[config.mk]
export PLATFORM = asap7
export DESIGN_NAME = r_bram_addr_gen_flat
export DESIGN_NICKNAME = d
export VERILOG_FILES = /design/src/rtl/r_bram_addr_gen_pkg.sv /design/src/rtl/r_bram_addr_gen_if.sv /design/src/rtl/r_bram_addr_wrap_add.sv /design/src/rtl/r_bram_addr_gen.sv /design/src/flat_wrapper.sv
export SDC_FILE = /design/constraint.sdc
export NUM_CORES = 1
export LEC_CHECK = 0
export BUFFER_PORTS_ARGS = -buffer_cell BUFx2_ASAP7_75t_R
export CORE_MARGIN = 1
export CORE_UTILIZATION = 30
export CORNER = TC
export DETAILED_ROUTE_END_ITERATION = 12
export PLACE_DENSITY = 0.49
export SYNTH_ARGS = -nofsm -noshare
export SYNTH_HDL_FRONTEND = slang
export SYNTH_SLANG_ARGS = --single-unit
[constraint.sdc]
# times in ps, capacitances in fF
create_clock -name CLK -period 545 [get_ports CLK]
set_input_delay 27.25 -clock CLK [delete_from_list [all_inputs] [get_ports CLK]]
set_output_delay 27.25 -clock CLK [all_outputs]
set_load 1 [all_outputs]
[src/rtl/r_bram_addr_gen_pkg.sv]
// ---------------------------------------------------------------------------
// r_bram_addr_gen_pkg
// Shared definitions for the BRAM port-B read-address generator and its
// companion write-side generator.
//   ADDR_WIDTH      : system address width; port-B word address is ADDR_WIDTH-2
//   RB_MODE_ONESHOT : run a single pass, then return to IDLE with a done pulse
//   RB_MODE_CIRC    : restart from base at the end of every pass (wrap pulse)
//   rb_state_t      : generator FSM states (RB_IDLE, RB_RUN)
// ---------------------------------------------------------------------------
package r_bram_addr_gen_pkg;

  localparam int ADDR_WIDTH = 11;

  localparam logic RB_MODE_ONESHOT = 1'b0;
  localparam logic RB_MODE_CIRC    = 1'b1;

  typedef enum logic {
    RB_IDLE = 1'b0,
    RB_RUN  = 1'b1
  } rb_state_t;

endpackage

[src/rtl/r_bram_addr_gen_if.sv]
// ---------------------------------------------------------------------------
// r_bram_addr_gen_if
// Bundles the configuration, control handshake and address outputs between
// the read-side controller (master) and the address generator (slave).
//   cfg_base, cfg_len, cfg_stride, cfg_mode : pass configuration
//   start, adv, abort                       : control from the controller
//   ADDR_B, busy, last, done, wrap          : generator status / address
//   rd_valid, rd_last                       : read-data qualifiers, present
//                                             only with R_BRAM_ADDR_RVALID_EN
// ---------------------------------------------------------------------------
interface r_bram_addr_gen_if
  import r_bram_addr_gen_pkg::*;
#(
  parameter int ADDR_W = ADDR_WIDTH - 2
);

  logic [ADDR_W-1:0] cfg_base;
  logic [ADDR_W:0]   cfg_len;
  logic [ADDR_W-1:0] cfg_stride;
  logic              cfg_mode;
  logic              start;
  logic              adv;
  logic              abort;

  logic [ADDR_W-1:0] ADDR_B;
  logic              busy;
  logic              last;
  logic              done;
  logic              wrap;
`ifdef R_BRAM_ADDR_RVALID_EN
  logic              rd_valid;
  logic              rd_last;
`endif

  modport master (
    output cfg_base, cfg_len, cfg_stride, cfg_mode, start, adv, abort,
    input  ADDR_B, busy, last, done, wrap
`ifdef R_BRAM_ADDR_RVALID_EN
    , input rd_valid, rd_last
`endif
  );

  modport slave (
    input  cfg_base, cfg_len, cfg_stride, cfg_mode, start, adv, abort,
    output ADDR_B, busy, last, done, wrap
`ifdef R_BRAM_ADDR_RVALID_EN
    , output rd_valid, rd_last
`endif
  );

endinterface

[src/rtl/r_bram_addr_wrap_add.sv]
// ---------------------------------------------------------------------------
// r_bram_addr_wrap_add
// Combinational modulo-DEPTH adder used to step BRAM addresses.
//   a, b : operands, each must be < DEPTH
//   sum  : (a + b) mod DEPTH
// The sum is formed one bit wider than the address so the carry is visible;
// because both operands are < DEPTH a single conditional subtract suffices.
// ---------------------------------------------------------------------------
module r_bram_addr_wrap_add #(
  parameter int ADDR_W = 9,
  parameter int DEPTH  = 512
) (
  input  logic [ADDR_W-1:0] a,
  input  logic [ADDR_W-1:0] b,
  output logic [ADDR_W-1:0] sum
);

  localparam logic [ADDR_W:0] DEPTH_V = (ADDR_W + 1)'(DEPTH);

  logic [ADDR_W:0] raw;

  always_comb begin
    raw = {1'b0, a} + {1'b0, b};
    if (raw >= DEPTH_V) begin
      sum = ADDR_W'(raw - DEPTH_V);
    end else begin
      sum = raw[ADDR_W-1:0];
    end
  end

endmodule

[src/rtl/r_bram_addr_gen.sv]
// ---------------------------------------------------------------------------
// r_bram_addr_gen
// BRAM port-B read-address generator with programmable base, length and
// stride, one-shot or circular passes, start/busy/done handshake and abort.
// base=0, len=0, stride=1, CIRCULAR reproduces a free-running 0..DEPTH-1
// counter.
//   CLK  : clock, rising edge
//   rst  : synchronous active-high reset
//   bus  : r_bram_addr_gen_if.slave (cfg_*, start, adv, abort in;
//          ADDR_B, busy, last, done, wrap out)
// Optional build macro: R_BRAM_ADDR_RVALID_EN adds bus.rd_valid / bus.rd_last,
// the issued-read and final-read flags delayed RD_LAT cycles to line up with
// BRAM dout.
// ---------------------------------------------------------------------------
module r_bram_addr_gen
  import r_bram_addr_gen_pkg::*;
#(
  parameter int ADDR_W = ADDR_WIDTH - 2,
  parameter int DEPTH  = 512
`ifdef R_BRAM_ADDR_RVALID_EN
  , parameter int RD_LAT = 1
`endif
) (
  input  logic             CLK,
  input  logic             rst,
  r_bram_addr_gen_if.slave bus
);

  localparam logic [ADDR_W:0] DEPTH_V = (ADDR_W + 1)'(DEPTH);
  localparam logic [ADDR_W:0] LEN_ONE = {{ADDR_W{1'b0}}, 1'b1};

  rb_state_t         state_reg;
  logic [ADDR_W-1:0] addr_reg;
  logic [ADDR_W:0]   cnt_reg;
  logic              busy_reg;
  logic              done_reg;
  logic              wrap_reg;

  // Configuration captured on an accepted start; cfg_* is ignored in RUN.
  logic [ADDR_W-1:0] base_reg;
  logic [ADDR_W-1:0] stride_reg;
  logic              mode_reg;
  logic [ADDR_W:0]   len_m1_reg;

  logic [ADDR_W:0]   len_m1_next;
  logic [ADDR_W-1:0] addr_step;
  logic              last_w;

  // Zero and out-of-range lengths both mean a full-depth pass.
  always_comb begin
    if (bus.cfg_len == '0 || bus.cfg_len > DEPTH_V) begin
      len_m1_next = DEPTH_V - LEN_ONE;
    end else begin
      len_m1_next = bus.cfg_len - LEN_ONE;
    end
  end

  r_bram_addr_wrap_add #(
    .ADDR_W (ADDR_W),
    .DEPTH  (DEPTH)
  ) u_wrap_add (
    .a   (addr_reg),
    .b   (stride_reg),
    .sum (addr_step)
  );

  always_ff @(posedge CLK) begin
    if (rst) begin
      state_reg  <= RB_IDLE;
      addr_reg   <= '0;
      cnt_reg    <= '0;
      busy_reg   <= 1'b0;
      done_reg   <= 1'b0;
      wrap_reg   <= 1'b0;
      base_reg   <= '0;
      stride_reg <= '0;
      mode_reg   <= RB_MODE_ONESHOT;
      len_m1_reg <= '0;
    end else begin
      // done/wrap are single-cycle pulses.
      done_reg <= 1'b0;
      wrap_reg <= 1'b0;
      case (state_reg)
        RB_IDLE: begin
          if (bus.start && !bus.abort) begin
            base_reg   <= bus.cfg_base;
            stride_reg <= bus.cfg_stride;
            mode_reg   <= bus.cfg_mode;
            len_m1_reg <= len_m1_next;
            addr_reg   <= bus.cfg_base;
            cnt_reg    <= len_m1_next;
            busy_reg   <= 1'b1;
            state_reg  <= RB_RUN;
          end
        end
        RB_RUN: begin
          if (bus.abort) begin
            // Address is held so the controller can see where it stopped.
            busy_reg  <= 1'b0;
            state_reg <= RB_IDLE;
          end else if (bus.adv) begin
            if (cnt_reg == '0) begin
              if (mode_reg == RB_MODE_ONESHOT) begin
                busy_reg  <= 1'b0;
                done_reg  <= 1'b1;
                state_reg <= RB_IDLE;
              end else begin
                addr_reg <= base_reg;
                cnt_reg  <= len_m1_reg;
                wrap_reg <= 1'b1;
              end
            end else begin
              addr_reg <= addr_step;
              cnt_reg  <= cnt_reg - LEN_ONE;
            end
          end
        end
        default: begin
          busy_reg  <= 1'b0;
          state_reg <= RB_IDLE;
        end
      endcase
    end
  end

  assign last_w     = busy_reg && (cnt_reg == '0);

  assign bus.ADDR_B = addr_reg;
  assign bus.busy   = busy_reg;
  assign bus.last   = last_w;
  assign bus.done   = done_reg;
  assign bus.wrap   = wrap_reg;

`ifdef R_BRAM_ADDR_RVALID_EN
  // Reads issued before an abort still return data, so abort only gates new
  // issues and never clears the delay line.
  logic              rv_in;
  logic              rl_in;
  logic [RD_LAT-1:0] rv_pipe_reg;
  logic [RD_LAT-1:0] rl_pipe_reg;

  assign rv_in = busy_reg && bus.adv && !bus.abort;
  assign rl_in = last_w && bus.adv && !bus.abort;

  always_ff @(posedge CLK) begin
    if (rst) begin
      rv_pipe_reg <= '0;
      rl_pipe_reg <= '0;
    end else begin
      rv_pipe_reg[0] <= rv_in;
      rl_pipe_reg[0] <= rl_in;
      for (int i = 1; i < RD_LAT; i++) begin
        rv_pipe_reg[i] <= rv_pipe_reg[i-1];
        rl_pipe_reg[i] <= rl_pipe_reg[i-1];
      end
    end
  end

  assign bus.rd_valid = rv_pipe_reg[RD_LAT-1];
  assign bus.rd_last  = rl_pipe_reg[RD_LAT-1];
`endif

endmodule

[src/flat_wrapper.sv]
// flat-port wrapper written by rule: the top's interface ports become plain ports
module r_bram_addr_gen_flat import r_bram_addr_gen_pkg::*;
#(
  parameter int ADDR_W = ADDR_WIDTH - 2,
  parameter int DEPTH  = 512

)
  (CLK, rst, bus_cfg_base, bus_cfg_len, bus_cfg_stride, bus_cfg_mode, bus_start, bus_adv, bus_abort, bus_ADDR_B, bus_busy, bus_last, bus_done, bus_wrap);
  r_bram_addr_gen_if #(.ADDR_W(ADDR_W)) bus_i ();
  input  logic CLK;
  input  logic rst;
  input wire logic [$bits(bus_i.cfg_base)-1:0] bus_cfg_base;
  input wire logic [$bits(bus_i.cfg_len)-1:0] bus_cfg_len;
  input wire logic [$bits(bus_i.cfg_stride)-1:0] bus_cfg_stride;
  input wire logic [$bits(bus_i.cfg_mode)-1:0] bus_cfg_mode;
  input wire logic [$bits(bus_i.start)-1:0] bus_start;
  input wire logic [$bits(bus_i.adv)-1:0] bus_adv;
  input wire logic [$bits(bus_i.abort)-1:0] bus_abort;
  output wire logic [$bits(bus_i.ADDR_B)-1:0] bus_ADDR_B;
  output wire logic [$bits(bus_i.busy)-1:0] bus_busy;
  output wire logic [$bits(bus_i.last)-1:0] bus_last;
  output wire logic [$bits(bus_i.done)-1:0] bus_done;
  output wire logic [$bits(bus_i.wrap)-1:0] bus_wrap;
  assign bus_i.cfg_base = bus_cfg_base;
  assign bus_i.cfg_len = bus_cfg_len;
  assign bus_i.cfg_stride = bus_cfg_stride;
  assign bus_i.cfg_mode = bus_cfg_mode;
  assign bus_i.start = bus_start;
  assign bus_i.adv = bus_adv;
  assign bus_i.abort = bus_abort;
  assign bus_ADDR_B = bus_i.ADDR_B;
  assign bus_busy = bus_i.busy;
  assign bus_last = bus_i.last;
  assign bus_done = bus_i.done;
  assign bus_wrap = bus_i.wrap;
  r_bram_addr_gen #(.ADDR_W(ADDR_W), .DEPTH(DEPTH)) u_core (.CLK(CLK), .rst(rst), .bus(bus_i));
endmodule
[asap7_excerpts/config.mk]
# From asap7/config.mk (excerpt)
# The design's config.mk overrides what is set with ?=.
export DONT_USE_CELLS          = *x1p*_ASAP7* *xp*_ASAP7*
export DONT_USE_CELLS          += SDF* ICG*
export MIN_ROUTING_LAYER       ?= M2
export MIN_CLK_ROUTING_LAYER   ?= M4
export MAX_ROUTING_LAYER       ?= M7
[asap7_excerpts/tech.lef]
# From asap7/lef/asap7_tech_1x_201209.lef (excerpt)
LAYER M2
  TYPE ROUTING ;
  DIRECTION HORIZONTAL ;
  WIDTH 0.018 ;
  PITCH 0.045 0.036 ;
END M2
LAYER M3
  TYPE ROUTING ;
  DIRECTION VERTICAL ;
  PITCH 0.036 ;
  WIDTH 0.018 ;
END M3
LAYER M4
  TYPE ROUTING ;
  DIRECTION HORIZONTAL ;
  PITCH 0.048 ;
  WIDTH 0.024 ;
END M4
LAYER M5
  TYPE ROUTING ;
  DIRECTION VERTICAL ;
  PITCH 0.048 ;
  WIDTH 0.024 ;
END M5
LAYER M6
  TYPE ROUTING ;
  DIRECTION HORIZONTAL ;
  PITCH 0.064 ;
  WIDTH 0.032 ;
END M6
LAYER M7
  TYPE ROUTING ;
  DIRECTION VERTICAL ;
  PITCH 0.064 ;
  WIDTH 0.032 ;
  TYPE ROUTING ;
  DIRECTION VERTICAL ;
END M7
# From asap7/lef/asap7sc7p5t_28_R_1x_220121a.lef (excerpt)
SITE asap7sc7p5t
  CLASS CORE ;
  SIZE 0.054 BY 0.270 ;
END asap7sc7p5t
[asap7_excerpts/setRC.tcl]
# From asap7/setRC.tcl (excerpt)
# kohm/um and fF/um, for estimates until the routed wires are extracted.
set_layer_rc -layer M2 -resistance 4.62311E-02 -capacitance 1.84542E-01
set_layer_rc -layer M3 -resistance 3.63251E-02 -capacitance 1.53955E-01
set_layer_rc -layer M4 -resistance 2.03083E-02 -capacitance 1.89434E-01
set_layer_rc -layer M5 -resistance 1.93005E-02 -capacitance 1.71593E-01
set_layer_rc -layer M6 -resistance 1.18619E-02 -capacitance 1.76146E-01
set_layer_rc -layer M7 -resistance 1.25311E-02 -capacitance 1.47030E-01
set_wire_rc -signal -resistance 3.23151E-02 -capacitance 1.73323E-01
set_wire_rc -clock -resistance 5.13971E-02 -capacitance 1.44549E-01
[asap7_excerpts/cells.lib]
/* Excerpt of the cell library that the flow read, with its values unchanged. Cells: for some kinds
   of gate, the type with the most instances after synthesis. Some cells of the worst setup path
   after layout are included. Some of that path's arcs have their delay table, with only the index
   points near the path's slews and loads. Units and nominal conditions, the same in each file, are
   given once. Other cells, attributes and tables are omitted. */
/* asap7/lib/NLDM/asap7sc7p5t_INVBUF_RVT_TT_nldm_220122.lib.gz */
library (asap7sc7p5t_INVBUF_RVT_TT_nldm_211120) {
  delay_model : table_lookup;
  capacitive_load_unit (1,ff);
  leakage_power_unit : "1pW";
  time_unit : "1ps";
  voltage_unit : "1V";
  nom_temperature : 25;
  nom_voltage : 0.7;
  operating_conditions (PVT_0P7V_25C) {
    process : 1;
    temperature : 25;
    voltage : 0.7;
  }
  lu_table_template (delay_template_7x7_x1) {
    variable_1 : input_net_transition;
    variable_2 : total_output_net_capacitance;
  }
  cell (BUFx2_ASAP7_75t_R) {
    area : 0.0729;
    pin (Y) {
      direction : output;
      function : "A";
      max_capacitance : 92.16;
      timing () {
        related_pin : "A";
        timing_sense : positive_unate;
        timing_type : combinational;
        cell_rise (delay_template_7x7_x1) {
          index_1 ("10, 20");
          index_2 ("1.44, 2.88");
          values ( \
            "18.9382, 22.2233", \
            "22.2077, 25.515" \
          );
        }
      }
    }
    pin (A) {
      direction : input;
      capacitance : 0.534279;
    }
  }
  cell (BUFx3_ASAP7_75t_R) {
    area : 0.08748;
    pin (Y) {
      direction : output;
      function : "A";
      max_capacitance : 92.16;
      timing () {
        related_pin : "A";
        timing_sense : positive_unate;
        timing_type : combinational;
        cell_rise (delay_template_7x7_x1) {
          index_1 ("20, 40, 80");
          index_2 ("11.52, 23.04, 46.08, 92.16");
          values ( \
            "34.7612, 50.1283, 80.6707, 141.619", \
            "40.228, 55.5787, 85.9752, 146.954", \
            "47.4627, 62.842, 93.3083, 154.336" \
          );
        }
      }
    }
    pin (A) {
      direction : input;
      capacitance : 0.62959;
    }
  }
  cell (INVx1_ASAP7_75t_R) {
    area : 0.04374;
    leakage_power () {
      value : 51.1588;
    }
    pin (Y) {
      direction : output;
      function : "!A";
      max_capacitance : 46.08;
    }
    pin (A) {
      direction : input;
      capacitance : 0.619928;
    }
  }
}
/* asap7/lib/NLDM/asap7sc7p5t_OA_RVT_TT_nldm_211120.lib.gz */
library (asap7sc7p5t_OA_RVT_TT_nldm_211120) {
  cell (OA211x2_ASAP7_75t_R) {
    area : 0.11664;
    leakage_power () {
      value : 158.446;
    }
    pin (Y) {
      direction : output;
      function : "(A1 * B * C) + (A2 * B * C)";
      max_capacitance : 92.16;
    }
    pin (A1) {
      direction : input;
      capacitance : 0.488092;
    }
    pin (A2) {
      direction : input;
      capacitance : 0.516908;
    }
    pin (B) {
      direction : input;
      capacitance : 0.393812;
    }
    pin (C) {
      direction : input;
      capacitance : 0.404454;
    }
  }
}
/* asap7/lib/NLDM/asap7sc7p5t_SEQ_RVT_TT_nldm_220123.lib */
library (asap7sc7p5t_SEQ_RVT_TT_nldm_220123) {
  lu_table_template (delay_template_7x7) {
    variable_1 : input_net_transition;
    variable_2 : total_output_net_capacitance;
  }
  cell (DFFHQNx1_ASAP7_75t_R) {
    area : 0.2916;
    leakage_power () {
      value : 229.737;
    }
    pin (QN) {
      direction : output;
      function : "IQN";
      max_capacitance : 46.08;
      timing () {
        related_pin : "CLK";
        timing_sense : non_unate;
        timing_type : rising_edge;
        cell_rise (delay_template_7x7) {
          index_1 ("20, 40");
          index_2 ("2.88, 5.76");
          values ( \
            "64.6866, 77.9935", \
            "70.0953, 83.3979" \
          );
        }
      }
    }
    pin (CLK) {
      direction : input;
      capacitance : 0.474736;
    }
    pin (D) {
      direction : input;
      capacitance : 0.558822;
    }
    ff (IQN,IQNN) {
      clocked_on : "CLK";
      next_state : "!D";
    }
  }
}
/* asap7/lib/NLDM/asap7sc7p5t_SIMPLE_RVT_TT_nldm_211120.lib.gz */
library (asap7sc7p5t_SIMPLE_RVT_TT_nldm_211120) {
  lu_table_template (delay_template_7x7_x1) {
    variable_1 : input_net_transition;
    variable_2 : total_output_net_capacitance;
  }
  cell (AND2x2_ASAP7_75t_R) {
    area : 0.08748;
    pin (Y) {
      direction : output;
      function : "(A * B)";
      max_capacitance : 92.16;
      timing () {
        related_pin : "B";
        timing_sense : positive_unate;
        timing_type : combinational;
        cell_rise (delay_template_7x7_x1) {
          index_1 ("40, 80");
          index_2 ("1.44, 2.88, 5.76");
          values ( \
            "29.1856, 32.8519, 39.2134", \
            "35.9253, 39.6315, 46.0417" \
          );
        }
      }
    }
    pin (A) {
      direction : input;
      capacitance : 0.483326;
    }
    pin (B) {
      direction : input;
      capacitance : 0.526322;
    }
  }
  cell (AND4x2_ASAP7_75t_R) {
    area : 0.11664;
    pin (Y) {
      direction : output;
      function : "(A * B * C * D)";
      max_capacitance : 92.16;
      timing () {
        related_pin : "A";
        timing_sense : positive_unate;
        timing_type : combinational;
        cell_rise (delay_template_7x7_x1) {
          index_1 ("20, 40, 80, 160");
          index_2 ("5.76, 11.52");
          values ( \
            "48.7521, 61.7787", \
            "54.574, 67.6223", \
            "63.7898, 76.9806", \
            "76.9927, 90.1852" \
          );
        }
      }
    }
    pin (A) {
      direction : input;
      capacitance : 0.594102;
    }
    pin (B) {
      direction : input;
      capacitance : 0.551155;
    }
    pin (C) {
      direction : input;
      capacitance : 0.548683;
    }
    pin (D) {
      direction : input;
      capacitance : 0.565816;
    }
  }
  cell (NAND2x1_ASAP7_75t_R) {
    area : 0.08748;
    leakage_power () {
      value : 91.2355;
    }
    pin (Y) {
      direction : output;
      function : "(!A) + (!B)";
      max_capacitance : 46.08;
    }
    pin (A) {
      direction : input;
      capacitance : 0.990183;
    }
    pin (B) {
      direction : input;
      capacitance : 0.990331;
    }
  }
}
## Yosys cells after proc, flatten, opt, wreduce, memory -nomap -nowiden

Index checks and enable logic that the tools add are counted.
Widths: inputs -> output; s select.

- ROM bits: 0
- Flip-flop bits (word level): 52
- Bits of input ports: 34
- Output and inout port bits: 13
- Memories kept: 0
- Memory bits (writable): 0
- Latch bits: 0

- Order comparisons: 2
- Equality and inequality tests: 7
- Mux-type cells: 27
- Reductions and logical operators: 10
- Multipliers: 0
- Div/mod/pow operators: 0
- Bitwise operators: 3
- Shift operators: 0
- Add/sub/neg operators: 4

Operator list:

| operator | count |
|---|---|
| $mux 10 | 6 |
| $mux 9 | 6 |
| $logic_not 10->1 | 2 |
| $pmux 10 s2 | 1 |
| $sub 10x1->10 const B | 2 |
| $pmux 9 s2 | 1 |
| $ne 3x3->1 const B | 4 |
| $mux 1 | 11 |
| $add 9x9->10 | 1 |
| $ge 10x10->1 const B | 1 |
| $gt 10x10->1 const B | 1 |
| $sub 9x1->9 const B | 1 |
| $reduce_and 4->1 | 2 |
| $reduce_or 5->1 | 1 |
| $ne 2x2->1 const B | 2 |
| $pmux 1 s2 | 2 |
| $not 1->1 | 3 |
| $logic_and 1x1->1 | 2 |
| $ne 2x1->1 const B | 1 |
| $reduce_and 2->1 | 1 |
| $logic_not 1->1 | 1 |
| $logic_or 1x1->1 | 1 |

## Depth between registers and ports, before layout

- Word-level depth: 7
- Depth in mapped cells: 10
- Gate-level depth less buffers: 10

## Cells and area by module

From an unflattened synthesis, not the netlist that was laid out.

- Cell total of the unflattened synthesis: 374
- Area, all modules: 46.875 µm²

By module, submodules not included:

| module | seq. area each (µm²) | cells each | times used | area each (µm²) |
|---|---|---|---|---|
| r_bram_addr_gen | 14.872 | 333 | 1 | 41.640 |
| r_bram_addr_wrap_add | 0.000 | 41 | 1 | 5.234 |

## Worst setup path before layout

OpenSTA, ideal clock, no wires.

- Path kind: register to register
- Start: reg u_core.stride_reg[0]
- End: reg u_core.addr_reg[5], in the netlist u_core.bus.ADDR_B[5]
- Arrival time: 326.2 ps
- Stages on the path, launching flop included: 11
- Path buffers: 0
- Slack: 212.0 ps
- Period minus slack after synthesis: 333.0 ps
- Cell sequence: DFFHQNx1 > NOR2x1 > FAx1 > INVx1 > FAx1 > MAJx2 > OAI21x1 > XOR2x2 > OA211x2 > AO221x1 > OA211x2

- Cells in the longest elaborated chain, start to end: 7
- Elaborated cells on any way between the ends: 8
- Classes of those cells: add/sub: 2; order compare: 1; mux: 5

RTL lines:

| item | RTL line | source |
|---|---|---|
| start: declaration | r_bram_addr_gen.sv:41 | `logic [ADDR_W-1:0] stride_reg;` |
| start signal: assignment | r_bram_addr_gen.sv:87 | `stride_reg <= bus.cfg_stride;` |
| $add 9x9->10 * | r_bram_addr_wrap_add.sv:23 | `raw = {1'b0, a} + {1'b0, b};` |
| $sub 9x1->9 / $ge 10x10->1 (equally long branches) | r_bram_addr_wrap_add.sv:25, r_bram_addr_wrap_add.sv:24 |  |
| $mux 9 * | r_bram_addr_wrap_add.sv:24 | `if (raw >= DEPTH_V) begin` |
| $mux 9 * | r_bram_addr_gen.sv:102 | `if (cnt_reg == '0) begin` |
| $mux 9 * | r_bram_addr_gen.sv:101 | `end else if (bus.adv) begin` |
| $mux 9 * | r_bram_addr_gen.sv:97 | `if (bus.abort) begin` |
| $pmux 9 s2 * | r_bram_addr_gen.sv:83 | `case (state_reg)` |
| end signal: assignment | r_bram_addr_gen.sv:90 | `addr_reg <= bus.cfg_base;` |
| end signal: assignment | r_bram_addr_gen.sv:108 | `addr_reg <= base_reg;` |
| end signal: assignment | r_bram_addr_gen.sv:113 | `addr_reg <= addr_step;` |
| end: declaration | r_bram_addr_gen.sv:33 | `logic [ADDR_W-1:0] addr_reg;` |

Every way passes the cells marked *; elsewhere a longest branch is shown, timed or not. The select of a mux whose other input is x is not followed.
A chain may end at the register's enable or synchronous reset.

## Final worst setup path

- Start: reg u_core.cnt_reg[0]
- End: out bus_last

- Cells in the longest elaborated chain, start to end: 2

RTL lines:

| item | RTL line | source |
|---|---|---|
| start: declaration | r_bram_addr_gen.sv:34 | `logic [ADDR_W:0] cnt_reg;` |
| start signal: assignment | r_bram_addr_gen.sv:91 | `cnt_reg <= len_m1_next;` |
| start signal: assignment | r_bram_addr_gen.sv:109 | `cnt_reg <= len_m1_reg;` |
| start signal: assignment | r_bram_addr_gen.sv:114 | `cnt_reg <= cnt_reg - LEN_ONE;` |
| $logic_not 10->1 | r_bram_addr_gen.sv:126 | `assign last_w = busy_reg && (cnt_reg == '0);` |
| $logic_and 1x1->1 | r_bram_addr_gen.sv:126 |  |
| end: declaration | flat_wrapper.sv:21 | `output wire logic [$bits(bus_i.last)-1:0] bus_last;` |

No other way between the ends.

## Cells and area after synthesis, for the excerpt's cell types

Instances and area:

| cell | count | area of all instances (µm²) |
|---|---|---|
| DFFHQNx1 | 51 | 14.872 |
| OA211x2 | 43 | 5.016 |
| NAND2x1 | 36 | 3.149 |
| INVx1 | 31 | 1.356 |
| BUFx2 | 18 | 1.312 |
| AND2x2 | 10 | 0.875 |
| AND4x2 | 1 | 0.117 |
| BUFx3 | 1 | 0.087 |
| types not in the excerpt (25) | 138 | 16.811 |
| all cells | 329 | 43.594 |

## Cell delays on the worst setup path of the routed design

Loads are pin plus wire capacitance. Wire resistance can move a delay away from a plain table lookup.

- Path kind: register to output
- Launch clock arrival: 58.6 ps

Arc by arc:

| cell | timing arc | edges | wire delay to the input (ps) | input slew (ps) | load capacitance (fF) | cell delay (ps) | arrival at the output (ps) |
|---|---|---|---|---|---|---|---|
| DFFHQNx1 | CLK->QN | rise->rise | 0.0 | 27.9 | 5.00 | 76.3 | 135.0 |
| AND4x2 | A->Y | rise->rise | 0.6 | 56.8 | 5.85 | 58.1 | 193.6 |
| AND4x1 | C->Y | rise->rise | 1.2 | 37.9 | 1.51 | 39.4 | 234.3 |
| BUFx3 | A->Y | rise->rise | 0.1 | 22.1 | 24.03 | 49.8 | 284.2 |
| AND2x2 | B->Y | rise->rise | 1.6 | 80.0 | 0.59 | 33.7 | 319.5 |
| BUFx2 | A->Y | rise->rise | 0.0 | 10.4 | 1.16 | 18.4 | 337.9 |

- Arrival time: 338.0 ps
- Data required time: 517.8 ps
- Slack: 179.7 ps

==> impl_metrics.py <==
metrics = {
    "timing": {
        "slew_headroom_pct": 34.6,
        "setup_viol": 0,
        "setup_tns_ps": 0,
        "worst_slew_pin_slew_ps": 209,
        "hold_violations": 0,
        "max_freq_ghz": 2.74,
        "period_share_pct": 67.0,
        "rsz0062_at_grt": "false",
        "slew_viol_final": 0,
        "setup_ws_ps": 180,
        "fin_crit_ps": 365,
        "finClkSkew_ps": 4.74,
    },
    "global_routing": {
        "busiest_layer": "M2",
        "grt_pass1_wl_um": 1490,
        "grt_start_max_net_pins": 34,
        "m3_usage_pct": 11.4,
        "grt-ovfl-total": 0,
        "grt_pass1_vias": 3049,
        "use_m2_pct": 14.4,
        "grt_util_m4_pct": 1.48,
        "grt_use_total_pct": 5.97,
    },
    "synth": {
        "yosysSeqAreaShare_pct": 34.1,
        "avgSynthCellArea_um2": 0.133,
        "synth_ff_type": "DFFHQNx1",
        "netlist_top_cells_area": "DFFHQNx1, OA211x2, NAND2x1, AOI211x1, XOR2x2",
        "synth_top_cell_by_area": "DFFHQNx1",
        "synthArstFlopShare_pct": 0,
        "yosysUniqueCellTypes": 33,
        "syn-num-nets": 365,
        "yosys_warnings": 1,
        "syn_area_um2": 43.6,
        "netlist.area_leader.share_pct": 34.1,
        "synth-seq-cells": 51,
        "syn_inst": 329,
    },
    "die": {
        "die_area_um2": 198,
        "initial_core_util_pct": 30.6,
        "fp.dieH_um": 14.1,
        "core_um2": 142,
        "boundaryPins": 47,
        "std_cell_rows": 44,
        "die_x_um": 14.1,
    },
    "final_layout": {
        "diodes": 0,
        "mostFrequentLayoutCells": "BUFx2, DFFHQNx1, OA211x2, NAND2x1, INVx1",
        "final_util_pct": 35.3,
        "largest_reg_flops": 10,
        "final_common_cell": "BUFx2",
        "areaGrowthSynthToFinish_pct": 15.2,
        "nNetsFinal": 418,
        "drive_above_1_share_pct": 44.0,
    },
    "route": {
        "drcViolationCount": 0,
        "drtIter0Drc": 57,
        "vias": 3163,
        "firstDrtPassIters": 4,
        "drt_wl_total_um": 941,
        "vias_per_cell": 6.73,
        "post_drt_wl_per_cell_um": 2.00,
        "antenna_left": 0,
    },
    "job": {
        "maxCapViolations": 0,
    },
    "setup_path": {
        "cp_top_family": "simple AND/OR/NAND/NOR gates",
        "worstPathRequired_ps": 518,
        "worst-path-buf-inv": 2,
        "arrival_ps": 338,
        "slowest_stage": "DFFHQNx1",
        "cp-start-kind": "register",
        "worstSetupPathType": "register to primary output",
        "path_max_fanout": 28,
        "cp-end-kind": "primary output",
        "max_stage_delay_ps": 76,
        "path_cells": "AND4x2 > AND4x1 > BUFx3 > AND2x2 > BUFx2",
    },
    "clock_network": {
        "htree_levels": 2,
        "hold_buffers": 17,
        "numCtsBuffers": 5,
        "cts-resized-gates": 0,
        "clkLatencyLatePin_ps": 61,
        "tritoncts": "done",
        "cts-root-buf": "BUFx4",
        "clk_pin_slew_ps": 28,
        "clk_path_buf_depth": 2,
        "clock_sinks": 51,
        "cts_setup_buffers": 0,
    },
    "power": {
        "p_per_area_mw_per_mm2": 5310,
        "vdd_drop_max_mv": 1.18,
        "leakagePower_nw": 40.5,
    },
    "place": {
        "place.port_buffers": 46,
        "dp_hpwl_um": 641,
        "dp_slack_ps": 190,
        "gp_congestion": 0.540,
    },
    "status": {
        "status": "finished clean",
    },
    "worst_hold_path": {
        "hold_path.class": "primary input to register",
    },
}
where the power goes:
part           total (W)  internal, W  switching [W]  leakage (nW)
Combinational  0.0000745    0.0000392      0.0000352          28.0
Sequential      0.000129     0.000120     0.00000848          11.5
Clock          0.0000633    0.0000257      0.0000377          1.03
final cells by class:
class	instances	area [um^2]
Multi-Input combinational cell	226	25.7
Clock buffer	6	0.714
Timing Repair Buffer	67	4.94
Fill cell	723	92.2
Tap cell	88	2.57
Clock inverter	1	0.102
Inverter	31	1.36
Sequential cell	51	14.9
synth_stat cells, drive strengths merged, types with 2 or more instances:
cell and number:
OR3 8, XNOR2 10, OA21 2, AO221 7
OAI21 8, FA 2, NAND3 2, XOR2 11
OR5 2, AO32 2, OA211 43, DFFHQN 51
AOI21 10, NOR2 7, AOI211 12, NAND2 36
AND3 17, BUF 21, AND2 10, MAJ 6
OR2 9, INV 31, AND4 4, AO21 14
path summary, 6_finish.rpt:
kind,cells after the start,slack [ps],startpoint,endpoint
worst max-delay path,5,180,u_core.cnt_reg[0],bus_last
worst min-delay path,3,3,bus_adv,u_core.bus.done
worst max register to register,10,187,u_core.stride_reg[0],u_core.bus.ADDR_B[5]
worst min register to register,1,59,u_core.bus.ADDR_B[1],u_core.bus.ADDR_B[1]
cell families (layout without fill, tap and decap cells):
family | Yosys count | after routing | synth area share [%]
buffers and inverters | 52 | 105 | 6.99
and+or+nand+nor | 96 | 96 | 19.9
AOI/OAI and AO/OA | 101 | 101 | 28.5
xor gates and xnor gates | 21 | 21 | 7.76
DFF | 51 | 51 | 34.1
adders and majority gates | 8 | 8 | 2.74
routing by layer:
| layer | share of wire (%) | routed length (um) | vias up |
|---|---|---|---|
| M3 | 46 | 432 | 141 |
| M5 | 3.3 | 31 | 0 |
| M1 | - | - | 1260 |
| M4 | 6.8 | 64 | 32 |
| M6 | 0 | 0 | 0 |
| M2 | 44 | 413 | 1730 |
| M7 | 0 | 0 | - |
stage by stage:
stage / cells / hold WS (ps) / area [um^2] / total power (W)
after floorplan: 329 / 41.6 / 43.6 / 0.000194
after global placement: 446 / 59.0 / 48.2 / 0.000206
after detailed placement: 446 / 58.5 / 48.2 / 0.000206
after CTS: 470 / 1.81 / 50.2 / 0.000269
after global routing: 470 / 1.96 / 50.2 / 0.000276
final: 470 / 3.48 / 50.2 / 0.000267
worst register-to-register path, delay by kind of cell, from the launching register on:
kind | cells | stage delay (ps)
adder cells (fa/ha/maj) | 3 | 107
buffers and inverters | 1 | 21
flip-flops | 1 | 68
AND/OR/NAND/NOR | 1 | 23
AO/OA/AOI/OAI | 4 | 108
XOR/XNOR | 1 | 27
Power figures use the tool's default switching activity.
